## src/rtl/ucom_kbd_pkg.sv

```systemverilog
// Shared constants and index helpers for the MCU key-matrix responder.
// The row width is tied to the 4-bit MCU input port.
package ucom_kbd_pkg;

  localparam int ROWS_C = 4;

  // Debounce counter width; a one-sample debouncer still needs a 1-bit counter.
  function automatic int cnt_width(input int deb_samples);
    return ($clog2(deb_samples) < 1) ? 1 : $clog2(deb_samples);
  endfunction

  function automatic int key_idx(input int c, input int r);
    return c * ROWS_C + r;
  endfunction

endpackage

```

## src/rtl/ucom_key_debounce.sv

```systemverilog
// One key: 2-flop synchronizer, tick-driven debounce counter and accepted level.
// o_press is high in the cycle a 0->1 update of the accepted level is committed.
module ucom_key_debounce
  import ucom_kbd_pkg::*;
#(
  parameter int DEB_SAMPLES = 4
) (
  input  logic clk,
  input  logic reset,
  input  logic i_raw,
  input  logic i_tick,
  output logic o_deb,
  output logic o_press
);

  localparam int            CW       = cnt_width(DEB_SAMPLES);
  localparam logic [CW-1:0] CNT_LAST = CW'(DEB_SAMPLES - 1);

  logic          r_sync1;
  logic          r_sync2;
  logic          r_deb;
  logic [CW-1:0] r_cnt;
  logic          w_accept;

  assign w_accept = i_tick && (r_sync2 != r_deb) && (r_cnt == CNT_LAST);
  assign o_press  = w_accept && r_sync2;
  assign o_deb    = r_deb;

  // NOTE: non-blocking assignments everywhere here so each flop samples pre-edge values.
  always_ff @(posedge clk) begin
    if (reset) begin
      r_sync1 <= 1'b0;
      r_sync2 <= 1'b0;
      r_deb   <= 1'b0;
      r_cnt   <= '0;
    end else begin
      r_sync1 <= i_raw;
      r_sync2 <= r_sync1;
      if (i_tick) begin
        if (r_sync2 == r_deb) begin
          r_cnt <= '0;
        end else if (w_accept) begin
          r_deb <= r_sync2;
          r_cnt <= '0;
        end else begin
          r_cnt <= r_cnt + CW'(1);
        end
      end
    end
  end

endmodule

```

## src/rtl/ucom_key_matrix.sv

```systemverilog
// Key-matrix responder: debounces COLS*4 keys, returns strobed rows and pulses _INT on presses.
// Build option KEY_STICKY_EN latches each press until the MCU has finished strobing its column.
module ucom_key_matrix
  import ucom_kbd_pkg::*;
#(
  parameter int COLS        = 8,
  parameter int PRESCALE    = 256,
  parameter int DEB_SAMPLES = 4,
  parameter int INT_LEN     = 2
) (
  input  logic                   clk,
  input  logic                   reset,
  input  logic [COLS*ROWS_C-1:0] keys_raw,
  input  logic [COLS-1:0]        strobe,
  output logic [ROWS_C-1:0]      row_out,
  output logic                   int_n,
  output logic                   key_any
);

  localparam int            ROWS     = ROWS_C;
  localparam int            NK       = COLS * ROWS;
  localparam int            PW       = $clog2(PRESCALE);
  localparam int            IW       = $clog2(INT_LEN + 1);
  localparam logic [PW-1:0] PRE_LAST = PW'(PRESCALE - 1);
  localparam logic [IW-1:0] INT_LOAD = IW'(INT_LEN);

  logic [PW-1:0]   r_pre;
  logic            w_tick;
  logic [NK-1:0]   w_deb;
  logic [NK-1:0]   w_press;
  logic [NK-1:0]   w_view;
  logic [ROWS-1:0] w_row;
  logic [ROWS-1:0] r_row_out;
  logic [IW-1:0]   r_int_cnt;
  logic            r_key_any;

  assign w_tick = (r_pre == PRE_LAST);

  always_ff @(posedge clk) begin
    if (reset) begin
      r_pre <= '0;
    end else if (w_tick) begin
      r_pre <= '0;
    end else begin
      r_pre <= r_pre + PW'(1);
    end
  end

  for (genvar g = 0; g < NK; g++) begin : g_key
    ucom_key_debounce #(
      .DEB_SAMPLES (DEB_SAMPLES)
    ) u_deb (
      .clk     (clk),
      .reset   (reset),
      .i_raw   (keys_raw[g]),
      .i_tick  (w_tick),
      .o_deb   (w_deb[g]),
      .o_press (w_press[g])
    );
  end

`ifdef KEY_STICKY_EN
  logic [NK-1:0]   r_sticky;
  logic [COLS-1:0] r_strobe_d;
  logic [NK-1:0]   w_clr;

  // A column read ends when its strobe falls; that clears the column's sticky bits.
  always_comb begin
    w_clr = '0;
    for (int c = 0; c < COLS; c++) begin
      for (int r = 0; r < ROWS; r++) begin
        w_clr[key_idx(c, r)] = r_strobe_d[c] & ~strobe[c];
      end
    end
  end

  always_ff @(posedge clk) begin
    if (reset) begin
      r_strobe_d <= '0;
      r_sticky   <= '0;
    end else begin
      r_strobe_d <= strobe;
      r_sticky   <= w_press | (r_sticky & ~w_clr);
    end
  end

  assign w_view = w_deb | r_sticky;
`else
  assign w_view = w_deb;
`endif

  // No ghost filtering: several strobed columns simply OR together.
  always_comb begin
    // NOTE: default assignment first keeps this always_comb free of inferred latches.
    w_row = '0;
    for (int c = 0; c < COLS; c++) begin
      if (strobe[c]) begin
        w_row = w_row | w_view[key_idx(c, 0) +: ROWS];
      end
    end
  end

  always_ff @(posedge clk) begin
    if (reset) begin
      r_row_out <= '0;
      r_key_any <= 1'b0;
      r_int_cnt <= '0;
    end else begin
      r_row_out <= w_row;
      r_key_any <= |w_deb;
      if (|w_press) begin
        r_int_cnt <= INT_LOAD;
      end else if (r_int_cnt != '0) begin
        r_int_cnt <= r_int_cnt - IW'(1);
      end
    end
  end

  assign row_out = r_row_out;
  assign key_any = r_key_any;
  // Reset forces _INT inactive without waiting for the clock edge.
  assign int_n   = reset | (r_int_cnt == '0);

endmodule

```

## config.mk

```make
export PLATFORM = asap7
export DESIGN_NAME = ucom_key_matrix
export DESIGN_NICKNAME = d
export VERILOG_FILES = /design/src/rtl/ucom_kbd_pkg.sv /design/src/rtl/ucom_key_debounce.sv /design/src/rtl/ucom_key_matrix.sv
export SDC_FILE = /design/constraint.sdc
export NUM_CORES = 1
export LEC_CHECK = 0
export ABC_AREA = 1
export ABC_CLOCK_PERIOD_IN_PS = 239
export BUFFER_PORTS_ARGS = -buffer_cell BUFx2_ASAP7_75t_R
export CAP_MARGIN = 25
export CORE_MARGIN = 1
export CORE_UTILIZATION = 49
export CORNER = BC
export DETAILED_ROUTE_END_ITERATION = 10
export PLACE_DENSITY = 0.78
export SLEW_MARGIN = 20
export SYNTH_ARGS = -nofsm -noshare
export SYNTH_HDL_FRONTEND = slang
export SYNTH_SLANG_ARGS = --single-unit
export TNS_END_PERCENT = 100
```

## constraint.sdc

```tcl
# times in ps, capacitances in fF
create_clock -name clk -period 239 [get_ports clk]
set_input_delay 23.9 -clock clk [delete_from_list [all_inputs] [get_ports clk]]
set_output_delay 23.9 -clock clk [all_outputs]
set_load 1 [all_outputs]
```

==> results.json, run 1 <==
{
  "drt-initial-drc-count": 141,
  "seq_area_frac_synth_pct": 44.8,
  "reg2reg_to": "r_int_cnt[0]",
  "core_area_um2": 229,
  "finalWeightedCongestion": 0.578,
  "synth_cell_types": 29,
  "crit_chain": "NOR2x2 > NAND3x1 > NOR2x2 > NAND2x1 > NOR2x1 > NOR2x1 > NAND2x1 > NOR2x1 > INVx1 > NOR2x1 > NAND2x2 > NOR2x2",
  "holdPathEnd": "g_key[14].u_deb.r_sync1",
  "grt_max_degree": 43,
  "dpl.hpwl_mm": 1.43,
  "tns_ps": 0,
  "die_y_um": 17.3,
  "fmax_mhz": 4350,
  "drive_gt1_share_pct": 35.1,
  "cts_tree": "done",
  "grt_pass1_wl_mm": 3.35,
  "required_ps": 295,
  "clockBufferDepth": 2,
  "h-tree-depth": 4,
  "fillers": 1048,
  "grt.overflow.total": 0,
  "cp-end-kind": "register",
  "crit_start": "r_pre[2]",
  "wire_per_inst_um": 1.79,
  "ant_nets": 0,
  "globalRoutem3Util_pct": 17.4,
  "clk_pin_slew_ps": 15,
  "syn_to_final_growth_pct": 18.8,
  "p_leak_nw": 86.3,
  "synth-compound-area-share_pct": 17.6,
  "slew_viol_final": 0,
  "cpPeakStageDelay_ps": 50,
  "vdd_drop_max_uv": 6450,
  "diodes": 0,
  "syn-instance-count": 872,
  "crit_top_cell": "NOR2x1",
  "outcome": "completed",
  "ys_ff_latch": 175,
  "cap_violations": 0,
  "fin_crit_ps": 230,
  "rrSetupSlack_ps": 9,
  "via_count": 7494,
  "grt_use_m4_pct": 2.50,
  "cp_slowest_cell": "DFFHQNx1",
  "crit_family": "simple AND/OR/NAND/NOR gates",
  "power_density_mw_per_mm2": 17200,
  "slew_headroom_pct": 68.5,
  "top_usage_layer": "M2",
  "fin_ws_ps": 9.12,
  "die_w_um": 17.3,
  "hp-start": "keys_raw[14]",
  "netlist_area_um2": 114,
  "place_ws_ps": 4.86,
  "synth_nets": 914,
  "nets": 1080,
  "grt_use_total_pct": 8.68,
  "yosys_warnings": 1,
  "clk_latency_ps": 68,
  "row_count": 56,
  "worstReg2RegStart": "r_pre[2]",
  "setup-violations-final": 0,
  "start_util_pct": 49.7,
  "syn_area_per_cell_um2": 0.131,
  "grt_pass1_vias": 7079,
  "cts_num_sinks": 175,
  "fin_crit_sh_pct": 96.2,
  "critPathArrivalTime_ps": 286,
  "rsz0062_at_grt": "no",
  "worstMarginPinSlew_ps": 101,
  "critical_path_buf_inv_count": 1,
  "cts_buffers": 17,
  "crit_type": "reg2reg",
  "timing.critical_path.fanout_max": 13,
  "synth_comb_area_leader": "simple AND/OR/NAND/NOR gates",
  "globalRoutem2Util_pct": 20.3,
  "drc": 0,
  "synth-adder-area-share_pct": 0,
  "drt-total-wl_mm": 2.08,
  "reg2regPathDepth": 12,
  "drtPass1Iterations": 4,
  "synth_xor_area_share_pct": 4.93,
  "port_buffers": 47,
  "finClkSkew_ps": 8.91,
  "root_buffer": "BUFx4",
  "vias_per_cell": 6.44,
  "ios": 48,
  "die_area_um2": 298,
  "min_path_cells": 5,
  "hold_viol": 0,
  "hold_path_class": "in2reg",
  "yosys.area_share.simple_pct": 25.1,
  "power_mw": 2.33,
  "start_kind": "register"
}
-- worst max-delay path by stage --
stage / to / cells after the start
finish: r_int_cnt[0] / 12
global placement: r_int_cnt[0] / 13
floorplan: r_int_cnt[0] / 13
CTS: r_int_cnt[0] / 13
global route: r_int_cnt[0] / 12
detailed placement: r_int_cnt[0] / 13
-- metal layers --
metal	vias to the layer above	wire length, um
M4	40	170
M7	-	0
M1	3134	-
M5	2	41
M6	0	1
M2	3957	855
M3	361	1020
-- worst register-to-register path: stages (launching register included) --
cell and delay, ps:
DFFHQNx1 50, NOR2x2 18, NAND3x1 21, NOR2x2 28, NAND2x1 25, NOR2x1 13, NOR2x1 12, NAND2x1 9
NOR2x1 11, INVx1 9, NOR2x1 12, NAND2x2 9, NOR2x2 7
-- cell families (layout without fill, tap and decap cells) --
group / Yosys count / in the layout
xor+xnor: 35 / 35
buf+inv: 173 / 352
compound gates: 191 / 191
flops: 175 / 175
simple gates: 298 / 298
-- power breakdown --
| part | switching [mW] | internal [mW] | total (mW) | leakage, nW |
|---|---|---|---|---|
| combinational | 0.0542 | 0.0698 | 0.124 | 52.1 |
| sequential | 0.0146 | 1.12 | 1.13 | 28.6 |
| clock | 0.520 | 0.549 | 1.07 | 5.50 |
| total | 0.589 | 1.74 | 2.33 | 86.3 |
-- cell type report --
class	instances	area (um2)	area share, %
Clock inverter	12	2.83	2.09
Tap cell	112	3.27	2.41
Inverter	139	6.14	4.54
Sequential cell	175	51.0	37.7
Multi-Input combinational cell	524	54.2	40.0
Clock buffer	20	4.16	3.07
Timing Repair Buffer	181	13.7	10.2
-- placed cells by master, fill, tap and decap left out, types with 8 or more instances in the layout --
cell type,n
DFFHQNx1,175
BUFx2,155
INVx1,135
NOR2x1,111
AO21x1,91
AND2x2,52
NAND2x1,45
AND3x1,39
OA211x2,31
BUFx3,23
XOR2x2,20
OA21x2,17
AOI21x1,16
BUFx10,16
OAI21x1,15
XNOR2x2,15
NAND3x1,14
OR4x1,11
NOR2x2,8
AO22x1,8
AO221x1,8
-- sequential cells by signal (all words and copies together) (netlist names) --
signal,flops
r_int_cnt,2
key_any,1
row_out,4
g_key.u_deb.o_deb,32
g_key.u_deb.r_sync1,32
r_pre,8
g_key.u_deb.r_cnt,64
g_key.u_deb.r_sync2,32
-- through the flow --
step	cell area, um2	std cells	util [%]	hold WS, ps
after detailed placement	120	1021	52.4	33.0
after global placement	120	1021	52.4	32.8
after CTS	135	1161	58.9	2.69
after floorplan	114	872	-	26.1
final	135	1163	59.0	3.84
after global routing	135	1163	59.0	1.78
-- synth_stat cells --
library cell	count	area, um2
DFFHQNx1	175	51.0
INVx1	136	5.95
NOR2x1	111	9.71
AO21x1	91	7.96
AND2x2	52	4.55
NAND2x1	45	3.94
AND3x1	39	3.41
OA211x2	31	3.62
BUFx2	30	2.19
XOR2x2	20	3.21
OA21x2	17	1.74
AOI21x1	16	1.87
OAI21x1	15	1.75
XNOR2x2	15	2.41
NAND3x1	14	2.25
OR4x1	11	1.12
AO221x1	8	1.17
AO22x1	8	1.05
NOR2x2	8	1.17
AND4x1	5	0.510
AOI211x1	5	0.875
AND5x1	4	0.467
NAND2x2	4	0.583
INVx2	3	0.175
OR2x2	3	0.262
BUFx3	2	0.175
NAND3x2	2	0.583
BUFx4f	1	0.117
BUFx6f	1	0.146
-- timing repair --
item,4_1_cts,5_1_grt
endpoints found under the setup margin,0,1
setup buffers,0,2
gates resized for setup,0,0
endpoints found under the hold margin,43,0
hold buffers,108,0
No activity file was read; power rests on OpenSTA's default activity.
==> run 2, diff against run 1 <==
--- a/config.mk
+++ b/config.mk
@@ -10,10 +10,10 @@
 export BUFFER_PORTS_ARGS = -buffer_cell BUFx2_ASAP7_75t_R
 export CAP_MARGIN = 25
 export CORE_MARGIN = 1
-export CORE_UTILIZATION = 49
+export CORE_UTILIZATION = 50
 export CORNER = BC
 export DETAILED_ROUTE_END_ITERATION = 10
-export PLACE_DENSITY = 0.78
+export PLACE_DENSITY = 0.79
 export SLEW_MARGIN = 20
 export SYNTH_ARGS = -nofsm -noshare
 export SYNTH_HDL_FRONTEND = slang
==> results.json, run 2 (same netlist as run 1, synthesis figures left out) <==
{
  "outcome": "completed",
  "clk_pin_slew_ps": 14,
  "power_mw": 2.32,
  "via_count": 7539,
  "final_core_util_pct": 60.7,
  "dpl.hpwl_mm": 1.42,
  "cts_num_sinks": 175,
  "clockBufferDepth": 2,
  "grt.overflow.total": 0,
  "fillers": 1007,
  "cts_tree": "done",
  "drtPass1Iterations": 4,
  "slew_viol_final": 0,
  "ios": 48,
  "min_path_cells": 5,
  "die_area_um2": 292,
  "timing.critical_path.fanout_max": 43,
  "cts_buffers": 17,
  "final-instance-count-excl-fill": 1167,
  "grt_max_degree": 45,
  "start_kind": "register",
  "fin_crit_ps": 238,
  "fin_crit_sh_pct": 99.4,
  "hold_viol": 0,
  "finalWeightedCongestion": 0.550,
  "largest_register_ffs": 64,
  "finClkSkew_ps": 5.37,
  "grt_pass1_wl_mm": 3.35,
  "clk_latency_ps": 65,
  "vias_per_cell": 6.46,
  "nets": 1087,
  "h-tree-depth": 4,
  "final_common_cell": "DFFHQNx1",
  "largest_register": "g_key.u_deb.r_cnt",
  "p_leak_nw": 88.0,
  "dp.cells": 1019,
  "design_area_um2": 136,
  "hold_path_class": "in2reg",
  "worstMarginPinSlew_ps": 154,
  "wire_per_inst_um": 1.77,
  "fmax_mhz": 4210,
  "vdd_drop_max_uv": 6370,
  "start_util_pct": 50.9,
  "grt_use_total_pct": 8.98,
  "power_density_mw_per_mm2": 17100,
  "drt-initial-drc-count": 184,
  "drc": 0,
  "drive_gt1_share_pct": 35.5,
  "crit_type": "reg2reg",
  "row_count": 55,
  "reg2regPathDepth": 9,
  "core_area_um2": 224,
  "multi_input_area_um2": 54.2,
  "syn_to_final_growth_pct": 19.1,
  "cp-end-kind": "register",
  "setup-violations-final": 0,
  "hold_slack_ps": 5.20,
  "cap_violations": 0,
  "ant_nets": 0,
  "placed_cell_area_um2": 120,
  "diodes": 0,
  "root_buffer": "BUFx4",
  "drt-total-wl_mm": 2.07,
  "die_y_um": 17.1,
  "final_cell_mix": "175 x DFFHQNx1, 156 x BUFx2, 135 x INVx1",
  "slew_headroom_pct": 52.0,
  "required_ps": 288,
  "port_buffers": 47,
  "grt_pass1_vias": 7003,
  "critPathArrivalTime_ps": 287,
  "regArea_um2": 51.0,
  "die_w_um": 17.1
}
run 2: changes by cell type in the layout (fill, tap and decap cells not counted), sizes merged:
cell | before | now
BUF | 201 | 209
INV | 145 | 146
CKINVDC | 6 | 3
run 2: worst paths after layout:
path                          start                       to  slack (ps)
max                        r_pre[2]     g_key[9].u_deb.o_deb           1
min                    keys_raw[18]  g_key[18].u_deb.r_sync1           5
max reg2reg                r_pre[2]     g_key[9].u_deb.o_deb           1
min reg2reg  g_key[4].u_deb.r_sync1   g_key[4].u_deb.r_sync2          29
run 2: metrics by stage:
step	setup slack, ps	TNS [ps]
floorplan	6.07	0
detailed placement	2.90	0
global placement	6.88	0
global route	-0.611	-0.611
finish	1.33	0
CTS	3.28	0
run 2: worst max-delay path: stages (launching register included):
cell and delay, ps:
DFFHQNx1 49, NOR2x2 15, NAND2x2 14, NOR2x2 11, NAND2x2 16, BUFx6f 19
BUFx12f 20, NOR2x1 14, OA21x2 21, NOR2x1 7
run 2: routing by layer:
layer	up-vias	wire length, um	GRT usage, %
M1	3147	-	-
M3	374	1030	18.1
M4	33	172	2.46
M5	0	25	1.41
M2	3985	847	21.7
M6	0	0	0
M7	-	0	0
run 2: where the power goes:
group          switching (mW)  internal [mW]  leakage [nW]  total, mW
registers              0.0146           1.12          28.6       1.13
logic                  0.0541         0.0703          53.9      0.124
clock network           0.463          0.597          5.42       1.06
run 2: layout make-up:
cell class	count	share of cell area [%]
Clock buffer	21	3.47
Clock inverter	10	1.24
Inverter	139	4.52
Multi-Input combinational cell	524	39.9
Sequential cell	175	37.6
Tap cell	110	2.36
Timing Repair Buffer	188	10.9
run 2: repair_timing:
action                                  in CTS  in global routing
endpoints found under the setup margin       0                 17
setup buffers                                0                  8
hold buffers                               109                  0
hold endpoints to repair                    40                  0
gates resized for setup                      0                  2
==> run 3, diff against run 2 <==
--- a/config.mk
+++ b/config.mk
@@ -14,6 +14,7 @@
 export CORNER = BC
 export DETAILED_ROUTE_END_ITERATION = 10
 export PLACE_DENSITY = 0.79
+export SKIP_CTS_REPAIR_TIMING = 1
 export SLEW_MARGIN = 20
 export SYNTH_ARGS = -nofsm -noshare
 export SYNTH_HDL_FRONTEND = slang
==> constraint.sdc (replaced) <==
# times in ps, capacitances in fF
create_clock -name clk -period 239 [get_ports clk]
set_input_delay 11.95 -clock clk [delete_from_list [all_inputs] [get_ports clk]]
set_output_delay 11.95 -clock clk [all_outputs]
set_load 1 [all_outputs]
==> results.json, run 3 (same netlist as run 1, synthesis figures left out) <==
{
  "fmax_mhz": 4360,
  "ant_nets": 0,
  "largest_register": "g_key.u_deb.r_cnt",
  "clk_latency_ps": 65,
  "multi_input_area_um2": 54.2,
  "row_count": 55,
  "finClkSkew_ps": 5.33,
  "crit_type": "reg2reg",
  "rsz0062_at_grt": "no",
  "regArea_um2": 51.0,
  "fin_crit_sh_pct": 95.9,
  "timing.critical_path.fanout_max": 9,
  "slew_viol_final": 0,
  "grt_pass1_vias": 6343,
  "required_ps": 293,
  "drt-total-wl_mm": 2.15,
  "design_area_um2": 137,
  "fillers": 988,
  "root_buffer": "BUFx4",
  "vdd_drop_max_uv": 6930,
  "start_util_pct": 50.9,
  "wire_per_inst_um": 1.79,
  "worstMarginPinSlew_ps": 126,
  "hold_slack_ps": 6.89,
  "clockBufferDepth": 2,
  "finalWeightedCongestion": 0.572,
  "drc": 0,
  "syn_to_final_growth_pct": 20.6,
  "setup-violations-final": 0,
  "start_kind": "register",
  "cap_violations": 0,
  "hold_path_class": "in2reg",
  "hold_viol": 0,
  "diodes": 0,
  "cts_num_sinks": 175,
  "placed_cell_area_um2": 120,
  "core_area_um2": 224,
  "drive_gt1_share_pct": 37.5,
  "clk_pin_slew_ps": 15,
  "grt_use_total_pct": 8.10,
  "drtPass1Iterations": 4,
  "vias_per_cell": 6.34,
  "dpl.hpwl_mm": 1.41,
  "tns_ps": 0,
  "nets": 1121,
  "die_area_um2": 292,
  "drt-initial-drc-count": 142,
  "h-tree-depth": 4,
  "cp-end-kind": "register",
  "via_count": 7623,
  "power_density_mw_per_mm2": 16100,
  "largest_register_ffs": 64,
  "grt_pass1_wl_mm": 2.99,
  "outcome": "completed",
  "grt_max_degree": 65,
  "ios": 48,
  "slew_headroom_pct": 60.5,
  "port_buffers": 47,
  "grt.overflow.total": 0,
  "final_cell_mix": "199 x BUFx2, 175 x DFFHQNx1, 135 x INVx1",
  "final_common_cell": "BUFx2",
  "die_w_um": 17.1,
  "cts_buffers": 17,
  "die_y_um": 17.1,
  "p_leak_nw": 87.6,
  "cts_tree": "done",
  "fin_crit_ps": 229,
  "critPathArrivalTime_ps": 283
}
run 3: worst paths after layout:
| path | startpoint | end | slack [ps] | cells past startpoint |
|---|---|---|---|---|
| max | r_pre[2] | r_int_cnt[0] | 10 | 13 |
| min | keys_raw[6] | g_key[6].u_deb.r_sync1 | 7 | 6 |
| max reg2reg | r_pre[2] | r_int_cnt[0] | 10 | 13 |
| min reg2reg | g_key[10].u_deb.r_sync1 | g_key[10].u_deb.r_sync2 | 31 | 1 |
run 3: worst max-delay path, stage by stage, from the launching register on:
cell,delay [ps]
DFFHQNx1,49
NOR2x2,17
NAND2x2,15
NOR2x2,12
NAND2x2,17
BUFx6f,21
NOR2x1,14
NAND3x1,18
NAND2x1,9
NOR2x1,11
NAND2x1,11
INVx2,9
NAND2x2,7
NOR2x2,7
run 3: per-layer routing:
layer / track usage [%] / routed length (um) / share of wire, %
M7: 0 / 0 / 0
M6: 0 / 0 / 0
M5: 2.09 / 34 / 1.6
M4: 2.07 / 169 / 7.8
M3: 15.7 / 1080 / 50
M2: 19.7 / 873 / 41
run 3: final cells by class:
type / count / share of cell area [%]
flip-flops and latches: 175 / 37.1
well taps: 110 / 2.33
clock buffers: 19 / 2.59
multi-input cells: 524 / 39.4
inverters: 139 / 4.46
clock inverters: 13 / 1.80
repair buffers: 222 / 12.3
run 3: stage by stage:
stage	std cells	setup WS, ps	total power, mW	utilization (%)
6_report	1202	9.86	2.22	61.4
5_1_grt	1202	1.32	2.26	61.4
4_1_cts	1050	5.35	2.17	56.5
3_5_place_dp	1018	4.31	1.25	53.8
3_3_place_gp	1018	7.84	1.25	53.8
2_1_floorplan	872	6.07	1.23	-
run 3: power breakdown:
part | leakage [nW] | total, mW | internal (mW) | switching, mW
clock network | 4.56 | 0.947 | 0.459 | 0.489
registers | 28.6 | 1.13 | 1.12 | 0.0147
logic | 54.4 | 0.138 | 0.0795 | 0.0589
